--- src/rtl/io_mux.sv ---
// io_mux: memory-mapped pad multiplexer with input conditioning and edge irq.
// Define IOMUX_FILTER_EN to build the per-pin input glitch filter.
module io_mux #(
    parameter logic [31:0] IOMUX_BASE_ADDR = 32'h40006000,
    parameter int NUM_PINS      = 8,
    parameter int NUM_FUNCS     = 4,
    parameter int FILTER_CYCLES = 4
) (
    input  logic                          clk,
    input  logic                          rst,
    input  logic [31:0]                   mem_addr,
    input  logic [31:0]                   mem_wdata,
    input  logic                          mem_we,
    input  logic                          mem_re,
    output logic [31:0]                   mem_rdata,
    input  logic [NUM_PINS*NUM_FUNCS-1:0] func_out,
    input  logic [NUM_PINS*NUM_FUNCS-1:0] func_oe,
    output logic [NUM_PINS-1:0]           func_in,
    input  logic [NUM_PINS-1:0]           pad_in,
    output logic [NUM_PINS-1:0]           pad_out,
    output logic [NUM_PINS-1:0]           pad_oe,
    output logic                          irq
);

    localparam logic [9:0] OFF_CTRL    = 10'd0;
    localparam logic [9:0] OFF_PIN_IN  = 10'd1;
    localparam logic [9:0] OFF_EDGE    = 10'd2;
    localparam logic [9:0] OFF_EDGE_EN = 10'd3;
    localparam int         FSEL_BASE   = 64;

    logic                hit;
    logic [9:0]          offset;
    logic                wr;
    logic                rd;
    logic                lock_q;
    logic [NUM_PINS-1:0] edge_q;
    logic [NUM_PINS-1:0] edge_en_q;
    logic [4:0]          fsel_q [NUM_PINS];
    logic [NUM_PINS-1:0] sync1_q;
    logic [NUM_PINS-1:0] sync2_q;
    logic [NUM_PINS-1:0] filt;
    logic [NUM_PINS-1:0] fin_q;
    logic [NUM_PINS-1:0] inv;
    logic [NUM_PINS-1:0] edge_set;
    logic [NUM_PINS-1:0] edge_clr;
    logic [31:0]         rd_val;
    logic                unused_bits;

    assign hit    = mem_addr[31:12] == IOMUX_BASE_ADDR[31:12];
    assign offset = mem_addr[11:2];
    assign wr     = hit & mem_we;
    assign rd     = hit & mem_re;

    assign unused_bits = ^{mem_addr[1:0], mem_wdata, 8'(FILTER_CYCLES)};

    always_comb begin
        inv = '0;
        for (int i = 0; i < NUM_PINS; i++) begin
            inv[i] = fsel_q[i][4];
        end
    end

    // Out-of-range function codes leave the pad undriven.
    always_comb begin
        pad_out = '0;
        pad_oe  = '0;
        for (int i = 0; i < NUM_PINS; i++) begin
            for (int f = 0; f < NUM_FUNCS; f++) begin
                if (fsel_q[i][3:0] == 4'(f)) begin
                    pad_out[i] = func_out[i*NUM_FUNCS+f];
                    pad_oe[i]  = func_oe[i*NUM_FUNCS+f];
                end
            end
        end
    end

    always_ff @(posedge clk or posedge rst) begin
        if (rst) begin
            sync1_q <= '0;
            sync2_q <= '0;
            fin_q   <= '0;
        end else begin
            sync1_q <= pad_in;
            sync2_q <= sync1_q;
            fin_q   <= func_in;
        end
    end

`ifdef IOMUX_FILTER_EN
    logic [NUM_PINS-1:0] filt_q;
    logic [7:0]          cnt_q [NUM_PINS];

    always_ff @(posedge clk or posedge rst) begin
        if (rst) begin
            filt_q <= '0;
            for (int i = 0; i < NUM_PINS; i++) begin
                cnt_q[i] <= '0;
            end
        end else begin
            for (int i = 0; i < NUM_PINS; i++) begin
                if (sync2_q[i] != filt_q[i]) begin
                    if (cnt_q[i] == 8'(FILTER_CYCLES - 1)) begin
                        filt_q[i] <= ~filt_q[i];
                        cnt_q[i]  <= '0;
                    end else begin
                        cnt_q[i] <= cnt_q[i] + 8'd1;
                    end
                end else begin
                    cnt_q[i] <= '0;
                end
            end
        end
    end

    assign filt = filt_q;
`else
    assign filt = sync2_q;
`endif

    assign func_in  = filt ^ inv;
    assign edge_set = func_in & ~fin_q;
    assign irq      = |(edge_q & edge_en_q);

    always_comb begin
        edge_clr = '0;
        if (wr && offset == OFF_EDGE) begin
            edge_clr = mem_wdata[NUM_PINS-1:0];
        end
    end

    // A new edge in the same cycle as its W1C clear survives.
    always_ff @(posedge clk or posedge rst) begin
        if (rst) begin
            lock_q    <= 1'b0;
            edge_q    <= '0;
            edge_en_q <= '0;
            for (int i = 0; i < NUM_PINS; i++) begin
                fsel_q[i] <= '0;
            end
        end else begin
            edge_q <= (edge_q & ~edge_clr) | edge_set;
            if (wr && offset == OFF_EDGE_EN) begin
                edge_en_q <= mem_wdata[NUM_PINS-1:0];
            end
            if (wr && !lock_q) begin
                if (offset == OFF_CTRL) begin
                    lock_q <= mem_wdata[0];
                end
                for (int i = 0; i < NUM_PINS; i++) begin
                    if (offset == 10'(FSEL_BASE + i)) begin
                        fsel_q[i] <= mem_wdata[4:0];
                    end
                end
            end
        end
    end

    always_comb begin
        rd_val = '0;
        case (offset)
            OFF_CTRL:    rd_val = {31'b0, lock_q};
            OFF_PIN_IN:  rd_val = 32'(func_in);
            OFF_EDGE:    rd_val = 32'(edge_q);
            OFF_EDGE_EN: rd_val = 32'(edge_en_q);
            default: begin
                for (int i = 0; i < NUM_PINS; i++) begin
                    if (offset == 10'(FSEL_BASE + i)) begin
                        rd_val = 32'(fsel_q[i]);
                    end
                end
            end
        endcase
    end

    // Zero outside read cycles so the bus can OR-combine slaves.
    always_ff @(posedge clk or posedge rst) begin
        if (rst) begin
            mem_rdata <= '0;
        end else begin
            mem_rdata <= rd ? rd_val : 32'd0;
        end
    end

endmodule

--- config.mk ---
export PLATFORM = asap7
export DESIGN_NAME = io_mux
export DESIGN_NICKNAME = d
export VERILOG_FILES = /design/src/rtl/io_mux.sv
export SDC_FILE = /design/constraint.sdc
export NUM_CORES = 1
export LEC_CHECK = 0
export BUFFER_PORTS_ARGS = -buffer_cell BUFx2_ASAP7_75t_R
export CAP_MARGIN = 10
export CORE_MARGIN = 0.5
export CORE_UTILIZATION = 55
export CORNER = BC
export DETAILED_ROUTE_END_ITERATION = 7
export PLACE_DENSITY = 0.86
export SYNTH_ARGS = -nofsm -noshare
export SYNTH_HDL_FRONTEND = slang
export SYNTH_SLANG_ARGS = --single-unit
--- constraint.sdc ---
# times in ps, capacitances in fF
create_clock -name clk -period 390 [get_ports clk]
set_clock_uncertainty 10 [all_clocks]
set_input_delay 39 -clock clk [delete_from_list [all_inputs] [get_ports clk]]
set_output_delay 39 -clock clk [all_outputs]
set_load 2 [all_outputs]
==> run summary, run 1 <==
========================================================================================
Total setup buffers inserted after CTS ....................................            0
DRT antenna net count .....................................................            0
Total I/O pin count .......................................................          197
Clock tree from TritonCTS .................................................        built
Setup WS pre-CTS ..........................................................     122.1 ps
Commonest non-fill, non-tap cell in the layout ............................ BUFx2_ASAP7_75t_R
Switching power ...........................................................     165.9 uW
Area taken by flip-flops and latches ......................................    33.74 um2
Portion of the clock cycle consumed by the worst path in the final layout .       63.47%
Outcome ................................................................... finished, final reports clean
Grt M3 use ................................................................       27.39%
Tightest Pin Transition ...................................................     187.1 ps
Total via count after detailed routing ....................................         6382
Clock-pin slew on the worst setup and hold paths ..........................        19 ps
Largest net degree at the start of global routing .........................           54
Area of placed instances ..................................................    92.15 um2
Vias in the first global route ............................................         6031
Max-slew violation count ..................................................            0
Starting Density ..........................................................       56.46%
Clock latency on the worst-skew pair ......................................        48 ps
Chain of cells forming the critical path .................................. AND2x2, AO21x1, OR2x2, OA211x2, BUFx2
Maximum Capacitance Violations ............................................            0
Sequential-to-total area share from yosys stat ............................       43.52%
Core area .................................................................    137.3 um2
Critical Path Start .......................................................    fsel_q[0]
Synthesized area per cell .................................................   0.1372 um2
Slowest cell delay on critical path .......................................        56 ps
Detailed-route vias per instance ..........................................        7.091
Count of nets after finishing .............................................          950
Internal cell power .......................................................     402.2 uW
R2R depth .................................................................            5
CTS H-tree lvls ...........................................................            3
Global-route layer with the greatest usage ................................           M2
Final setup violation count ...............................................            0
Worst-case clock buffer depth .............................................            2
Weighted congestion reported at the end of routability-driven placement ...       0.6130
CTS buffer count ..........................................................            9
Startpoint class of the critical path .....................................    flip-flop
GR Util All Layers ........................................................       13.26%
Post-synth design cell area ...............................................    77.52 um2
Core Util, Final ..........................................................       69.74%
WP data required ..........................................................       341 ps
Count of cell instances traversed by the critical path ....................            5
Overflow left after global routing ........................................            0
Switching fraction of total power .........................................       29.20%
Ant. Diodes ...............................................................            0
Maximum vdd ir drop .......................................................     2.844 mV
Layout Area Growth over Synthesis .........................................       23.51%
Critical setup path kind .................................................. flip-flop to primary output
Setup repair after global routing missed its margin .......................           no
Crit Reg-Reg Startpoint ...................................................       lock_q
Pwr per Cell Area .........................................................  5934 mW/mm2
Aggregate routed wire length ..............................................      1773 um
Post-Syn Instances ........................................................          565
M4 global-route usage .....................................................       3.751%
Final min period ..........................................................     247.5 ps
Kind of cell adding the most delay to the critical path ...................   flip-flops
Slew margin rel. ..........................................................       41.53%
Share of cells above drive strength 1 .....................................       39.68%
Combinational group share of total power ..................................        17.3%
Register share of total power .............................................        42.1%
Clk sink count ............................................................           89
Chip height ...............................................................     12.87 um
Initial DRC Count .........................................................          161
Commonest non-fill, non-tap cells in the layout ........................... BUFx2_ASAP7_75t_R, DFFASRHQNx1_ASAP7_75t_R, TIEHIx1_ASAP7_75t_R
FF-to-FF setup slack ......................................................       171 ps
Number of port buffers ....................................................          146
Clock group share of total power ..........................................        40.6%
Post-detailed-route wirelength per cell ...................................     1.970 um
Register bit count reported by yosys ......................................           89
Post-DP HPWL ..............................................................      1354 um
Area occupied by multi-input gates ........................................    36.92 um2
PnR worst setup slack .....................................................     142.5 ps
Min-Delay Path Depth ......................................................            3
# placed instances ........................................................          862
1st-pass router iterations ................................................            4
Final Cell Area ...........................................................    95.75 um2
Synthesis Warnings ........................................................            1
Critical Path AT ..........................................................       199 ps
Floorplan die width .......................................................     12.87 um
Number of rows created at floorplan .......................................           43
Global-route M2 utilization ...............................................       29.45%
Global-route wire length before repair ....................................      2789 um
Maximum fanout encountered on the critical timing path ....................            5
Total count of hold-check failures in the final report ....................            0
Critical path endpoint category ........................................... primary output
Setup TNS .................................................................         0 ps
Capturing instance or port of the critical path ...........................    pad_oe[7]
Reg-to-Reg End ............................................................   fsel_q[14]
Worst path bufs/invs ......................................................            1
Class of the worst hold path .............................................. input pin to flip-flop
Number of remaining DRC errors ............................................            0
Die ar. ...................................................................    165.7 um2
Lkg Pwr ...................................................................   0.05122 uW
Post-route insts no fill ..................................................          900
CP max stage cell ......................................................... DFFASRHQNx1_ASAP7_75t_R
Fillcell total ............................................................          712
CTS root buf .............................................................. BUFx4_ASAP7_75t_R
Max Fclk ..................................................................     4040 MHz
Count of different cell masters after synthesis ...........................           32
========================================================================================
[flip-flops by register name (all words and copies together), names as in the netlist]
signal and count:
lock_q 1, fsel_q 40, filt 8, fin_q 8, edge_en_q 8, mem_rdata 8, edge_q 8, sync1_q 8
[area by class of cell]
type                    instances  area share (%)
multi-input cells             355           38.56
repair buffers                172           13.20
tie cells                     113           5.162
well taps                      86           2.619
clock inverters                 1         0.07614
inverters                      70           3.213
flip-flops and latches         89           35.24
clock buffers                  14           1.934
[tightest hold or removal path: stages]
cell,delay [ps]
BUFx2_ASAP7_75t_R,10
BUFx2_ASAP7_75t_R,12
BUFx2_ASAP7_75t_R,12
[timing repair]
action,CTS,global route
gates resized for setup,0,0
hold buffers,19,4
hold endpoints to repair,14,4
[synthesized netlist by cell type (all sizes together)]
cell type   n  area [um2]
TIEHI       1     0.04374
AND2       37       3.237
OR2        15       1.312
OR4        15       1.589
AND4        4      0.4082
NAND2      19       1.662
OA21       50       5.103
OR3        25       2.202
OAI21       8      0.9331
AO22        8       1.050
OA33        2      0.2916
BUF        49       3.718
OAI22       4      0.5832
AO21       75       6.561
AOI22      14       2.041
DFFASRHQN  89       33.74
OA211      18       2.100
AO32        3      0.3499
AOI21       4      0.4666
OR5         4      0.4666
AOI211      7       1.225
AND3       16       1.400
INV        70       3.062
NOR3        4      0.6415
AOI221      6       1.225
NOR2        9      0.7873
XOR2        8       1.283
TIELO       1     0.04374
[layer usage]
metal,vias to the layer above,routed length [um]
M1,2322,-
M2,3336,536
M3,602,884
M4,122,264
M5,0,88
M6,0,0
M7,-,0
[power groups by stage]
stage / logic, uW / registers, uW / clock network, uW
after floorplan: 61.8 / 247 / 0
after global routing: 103 / 239 / 241
after CTS: 96.2 / 239 / 231
after global placement: 90.3 / 246 / 0
final: 98.1 / 239 / 231
after detailed placement: 91.8 / 246 / 0
[per-stage QoR]
stage | hold WS (ps) | total power, uW
floorplan | 19.03 | 309.0
global placement | 20.95 | 336.6
detailed placement | 21.40 | 338.2
CTS | 0.4118 | 566.9
global route | 0.5200 | 583.1
finish | 2.718 | 568.1
[worst min path at each step]
stage | startpoint | slack, ps | endpoint
detailed placement | sync1_q[0] | 21 | filt[0]
global route | pad_in[0] | 0.5 | sync1_q[0]
finish | pad_in[0] | 3 | sync1_q[0]
CTS | pad_in[2] | 0.4 | sync1_q[2]
floorplan | pad_in[0] | 19 | sync1_q[0]
global placement | sync1_q[4] | 21 | filt[4]
[cells by family after synthesis]
family                    synth area share (%)
AOI/OAI and AO/OA                        28.29
buffers and inverters                    8.746
and+or+nand+nor                          17.68
DFF                                      43.52
xor gates and xnor gates                 1.655
other                                   0.1128
(Power assumes the default switching activity.)
==> run 2: changes to the inputs <==
Settings changed: CORE_UTILIZATION 55 to 48, PLACE_DENSITY 0.86 to 0.79.
Clock period 390 ps to 210 ps, I/O delays scaled along.
==> run 2 against run 1 <==
  * Clock power is 82% higher
  * The run now ends with negative setup slack unresolved
  * Total power is 87% higher
  * Wire length is 6.7% higher
  * Sequential cell count is the same
  * Count of clock-buffer cells in the layout did not move
==> run summary, run 2 (synthesized netlist as in run 1, its figures left out) <==
========================================================================================
Post-DP HPWL ..............................................................      1419 um
Total count of hold-check failures in the final report ....................            0
Clock latency on the worst-skew pair ......................................        49 ps
M4 wire len ...............................................................       223 um
Register share of total power .............................................        41.7%
Ant. Diodes ...............................................................            0
Wire length the detailed router placed on M2 ..............................       615 um
CTS buffer count ..........................................................            9
Critical path endpoint category ........................................... primary output
Slew margin rel. ..........................................................       65.43%
Area of placed instances ..................................................    94.68 um2
Critical setup path kind .................................................. flip-flop to primary output
CTS root buf .............................................................. BUFx4_ASAP7_75t_R
Clock-pin slew on the worst setup and hold paths ..........................        20 ps
DRT antenna net count .....................................................            0
Core area .................................................................    156.9 um2
Global-route wire length before repair ....................................      2967 um
Commonest non-fill, non-tap cells in the layout ........................... BUFx2_ASAP7_75t_R, DFFASRHQNx1_ASAP7_75t_R, TIEHIx1_ASAP7_75t_R
Maximum fanout encountered on the critical timing path ....................            5
Total via count after detailed routing ....................................         6598
Chip height ...............................................................     13.71 um
Reg with most FFs .........................................................       fsel_q
Max Fclk ..................................................................     4419 MHz
Weighted congestion reported at the end of routability-driven placement ...       0.5905
Setup repair after global routing missed its margin .......................          yes
Max FFs per register ......................................................           40
Vias in the first global route ............................................         6226
Detailed-route vias per instance ..........................................        6.816
Final min period ..........................................................     226.3 ps
Startpoint class of the critical path .....................................    flip-flop
Post-detailed-route wirelength per cell ...................................     1.955 um
Pwr per Cell Area ......................................................... 10470 mW/mm2
Fillcell total ............................................................          777
Commonest non-fill, non-tap cell in the layout ............................ BUFx2_ASAP7_75t_R
Clk sink count ............................................................           89
Number of rows created at floorplan .......................................           46
Routed wl M3 ..............................................................       974 um
Overflow left after global routing ........................................            0
Core Util, Final ..........................................................       64.75%
Total I/O pin count .......................................................          197
Worst hold margin .........................................................     1.520 ps
Final Cell Area ...........................................................    101.6 um2
Count of nets after finishing .............................................         1012
Critical Path AT ..........................................................       195 ps
Maximum vdd ir drop .......................................................     3.683 mV
Share of cells above drive strength 1 .....................................       44.75%
Internal cell power .......................................................     750.8 uW
Worst-case clock buffer depth .............................................            2
Maximum Capacitance Violations ............................................            0
Switching power ...........................................................     313.2 uW
Floorplan die width .......................................................     13.71 um
GR Util All Layers ........................................................       12.30%
Largest net degree at the start of global routing .........................           30
Violations in the final reports ........................................... negative setup slack
Number of port buffers ....................................................          146
Die ar. ...................................................................    187.9 um2
WP data required ..........................................................       179 ps
Outcome ................................................................... finished, violations left
Clock tree from TritonCTS .................................................        built
Combinational group share of total power ..................................        18.8%
CTS H-tree lvls ...........................................................            3
Starting Density ..........................................................       49.40%
Aggregate routed wire length ..............................................      1892 um
Max-slew violation count ..................................................            0
Final setup violation count ...............................................            8
Initial DRC Count .........................................................          159
Number of remaining DRC errors ............................................            0
Tightest Pin Transition ...................................................     110.6 ps
1st-pass router iterations ................................................            4
Switching fraction of total power .........................................       29.43%
PnR worst setup slack .....................................................    -16.31 ps
Lkg Pwr ...................................................................   0.05828 uW
Class of the worst hold path .............................................. input pin to flip-flop
Clock group share of total power ..........................................        39.5%
Portion of the clock cycle consumed by the worst path in the final layout .       107.8%
Layout Area Growth over Synthesis .........................................       31.09%
========================================================================================
## run 2: power by group through the flow
stage	combinational [uW]	clock (uW)	sequential (uW)
floorplan	115	0	459
global placement	173	0	457
detailed placement	176	0	457
CTS	197	422	444
global route	209	442	444
finish	200	420	444
## run 2: path summary, 6_finish.rpt
check,start,to,slack (ps),depth (start not counted)
worst max-delay path,fsel_q[25],pad_oe[2],-16,5
worst min-delay path,mem_wdata[7],edge_q[7],2,6
worst max register to register,lock_q,fsel_q[26],14,5
worst min register to register,sync1_q[7],filt[7],19,1
max in group asynchronous,rst,fsel_q[8],115,5
min in group asynchronous,rst,filt[6],6,4
## run 2: area by class of cell
class                      instances  area [um2]  area share, %
multi-input combinational        355       36.92          36.33
sequential                        89       33.74          33.20
timing repair buffer             234       18.33          18.03
tie                              113       4.943          4.864
inverter                          70       3.178          3.128
tap                               92       2.683          2.640
clock buffer                      14       1.764          1.736
clock inverter                     1     0.07290        0.07174
## run 2: routing by layer
layer | up-vias | global-route usage [%] | share of wire [%]
M2 | 3511 | 26.54 | 33
M1 | 2446 | - | -
M3 | 536 | 25.89 | 51
M5 | 0 | 3.975 | 4.1
M6 | 0 | 0 | 0
M7 | - | 0 | 0
M4 | 105 | 3.458 | 12
## run 2: metrics by stage
step | setup TNS (ps) | setup slack (ps) | cells | power [uW]
finish | -86.80 | -16.31 | 968 | 1064
global route | -137.4 | -23.46 | 968 | 1095
CTS | -90.28 | -16.18 | 963 | 1064
detailed placement | -355.8 | -12.12 | 889 | 633.0
global placement | -276.0 | -9.011 | 889 | 630.1
floorplan | 0 | 11.10 | 676 | 573.9
## run 2: critical path: stages, from the launching register on
cell                     delay (ps)
DFFASRHQNx1_ASAP7_75t_R          53
INVx1_ASAP7_75t_R                18
AO21x1_ASAP7_75t_R               20
OR2x2_ASAP7_75t_R                15
OA211x2_ASAP7_75t_R              24
BUFx2_ASAP7_75t_R                16
## run 2: what timing repair did
| item | CTS | global route |
|---|---|---|
| setup buffers | 7 | 4 |
| pin swaps | 7 | 17 |
| hold buffers | 52 | 1 |
| setup endpoints to repair | 9 | 16 |
| hold endpoints to repair | 85 | 1 |
| gates resized for setup | 10 | 9 |
==> run 3: changes to the inputs <==
Settings changed: HOLD_SLACK_MARGIN from default to 5.0.
==> run 3 against run 2 <==
  * The run still ends with negative setup slack unresolved
  * Hold slack gained 4.4 ps
  * Via count grew 1.4%
  * Setup slack lost 0.16 ps
  * Clock power is essentially flat
  * Critical path type unchanged
  * Register-to-register slack is essentially flat
  * Die area is the same
  * Largest cell class unchanged
  * Sequential share of layout area shrank 0.40 points
==> run summary, run 3 (synthesized netlist as in run 1, its figures left out) <==
========================================================================================
Outcome ................................................................... finished, violations left
Violations in the final reports ........................................... negative setup slack
PnR worst setup slack .....................................................    -16.48 ps
Largest net degree at the start of global routing .........................           30
R2R depth .................................................................            5
Core area .................................................................    156.9 um2
Setup TNS .................................................................    -85.80 ps
Overflow left after global routing ........................................            0
Post-detailed-route wirelength per cell ...................................     1.953 um
FF-to-FF setup slack ......................................................        13 ps
Maximum fanout encountered on the critical timing path ....................            5
Lkg Pwr ...................................................................   0.05920 uW
Detailed-route vias per instance ..........................................        6.790
GR Util All Layers ........................................................       12.53%
Area occupied by multi-input gates ........................................    36.92 um2
Max FFs per register ......................................................           40
CP max stage cell ......................................................... DFFASRHQNx1_ASAP7_75t_R
Clock-pin slew on the worst setup and hold paths ..........................        19 ps
Startpoint class of the critical path .....................................    flip-flop
Reg-to-Reg End ............................................................   fsel_q[26]
Max-slew violation count ..................................................            0
Vias in the first global route ............................................         6288
Initial DRC Count .........................................................          152
CTS buffer count ..........................................................            9
Layout Area Growth over Synthesis .........................................       32.69%
Die ar. ...................................................................    187.9 um2
Setup repair after global routing missed its margin .......................          yes
Commonest non-fill, non-tap cells in the layout ........................... BUFx2_ASAP7_75t_R, DFFASRHQNx1_ASAP7_75t_R, TIEHIx1_ASAP7_75t_R
Count of cell instances traversed by the critical path ....................            5
Max Fclk ..................................................................     4415 MHz
Slowest cell delay on critical path .......................................        53 ps
Tightest Pin Transition ...................................................     111.0 ps
Worst-case clock buffer depth .............................................            2
Capturing instance or port of the critical path ...........................    pad_oe[2]
Number of port buffers ....................................................          146
CTS root buf .............................................................. BUFx4_ASAP7_75t_R
DRT antenna net count .....................................................            0
Share of cells above drive strength 1 .....................................       45.80%
Worst path bufs/invs ......................................................            2
Number of remaining DRC errors ............................................            0
Global-route wire length before repair ....................................      3015 um
Maximum Capacitance Violations ............................................            0
Clk sink count ............................................................           89
Clock latency on the worst-skew pair ......................................        49 ps
Ant. Diodes ...............................................................            0
Post-DP HPWL ..............................................................      1419 um
Weighted congestion reported at the end of routability-driven placement ...       0.5905
Critical setup path kind .................................................. flip-flop to primary output
Starting Density ..........................................................       49.40%
Total I/O pin count .......................................................          197
Total via count after detailed routing ....................................         6688
Reg with most FFs .........................................................       fsel_q
Maximum vdd ir drop .......................................................     3.623 mV
Slew margin rel. ..........................................................       65.30%
Core Util, Final ..........................................................       65.54%
CTS H-tree lvls ...........................................................            3
Setup WS pre-CTS ..........................................................    -12.12 ps
Routed wl M3 ..............................................................       993 um
Final setup violation count ...............................................            8
Floorplan die width .......................................................     13.71 um
Kind of cell adding the most delay to the critical path ...................   flip-flops
Commonest non-fill, non-tap cell in the layout ............................ BUFx2_ASAP7_75t_R
Chip height ...............................................................     13.71 um
Crit Reg-Reg Startpoint ...................................................       lock_q
Critical path endpoint category ........................................... primary output
Class of the worst hold path .............................................. input pin to async pin
Area taken by flip-flops and latches ......................................    33.74 um2
Critical Path AT ..........................................................       195 ps
Chain of cells forming the critical path .................................. INVx1, AO21x1, OR2x2, OA211x2, BUFx2
M4 wire len ...............................................................       240 um
Pwr per Cell Area ......................................................... 10410 mW/mm2
Count of nets after finishing .............................................         1029
Clock tree from TritonCTS .................................................        built
Total count of hold-check failures in the final report ....................            0
Final min period ..........................................................     226.5 ps
Critical Path Start .......................................................   fsel_q[25]
1st-pass router iterations ................................................            4
Aggregate routed wire length ..............................................      1924 um
WP data required ..........................................................       179 ps
Number of rows created at floorplan .......................................           46
Portion of the clock cycle consumed by the worst path in the final layout .       107.8%
Worst hold margin .........................................................     5.934 ps
Wire length the detailed router placed on M2 ..............................       612 um
Fillcell total ............................................................          778
========================================================================================
## run 3: cell count changes in the layout (fill, tap and decap cells not counted), sizes merged
cell / before / now
BUF: 248 / 265
## run 3: where the power goes
part           internal [uW]  switching (uW)  total (uW)
clock                    213             208         421
sequential               440            3.59         444
combinational            102             105         207
total                    755             316        1070
## run 3: final cells by class
class	instances	share of cell area [%]
tap	92	2.608
sequential	89	32.80
inverter	70	3.090
timing repair buffer	251	19.02
tie	113	4.805
multi-input combinational	355	35.89
clock inverter	1	0.07087
clock buffer	14	1.715
## run 3: how the worst min path moves through the flow
stage / from / endpoint
after detailed placement: pad_in[7] / sync1_q[7]
after global placement: pad_in[6] / sync1_q[6]
after CTS: pad_in[4] / sync1_q[4]
after global routing: pad_in[5] / sync1_q[5]
final: rst / filt[6]
after floorplan: pad_in[0] / sync1_q[0]
## run 3: layer usage
metal	GRT usage, %	share of wire (%)	vias to the layer above
M2	26.86	32	3547
M6	0	0	0
M1	-	-	2480
M5	4.040	4.0	0
M4	3.708	12	105
M7	0	0	-
M3	26.39	52	556
## run 3: repair_timing
action | 4_1_cts | 5_1_grt
hold endpoints to repair | 92 | 2
setup buffers | 7 | 4
hold buffers | 68 | 2
pin swaps | 7 | 17
endpoints found under the setup margin | 9 | 16
gates resized for setup | 10 | 9
## run 3: metrics by stage
| stage | total power [uW] | cell area, um2 | std cells |
|---|---|---|---|
| 2_1_floorplan | 573.9 | 82.38 | 676 |
| 3_3_place_gp | 630.1 | 94.68 | 889 |
| 3_5_place_dp | 633.0 | 94.68 | 889 |
| 4_1_cts | 1070 | 102.2 | 979 |
| 5_1_grt | 1101 | 102.9 | 985 |
| 6_report | 1071 | 102.9 | 985 |
## run 3: tightest hold or removal path: cells and delay by family
family	cells	cell delay (ps)
buffers and inverters	4	70
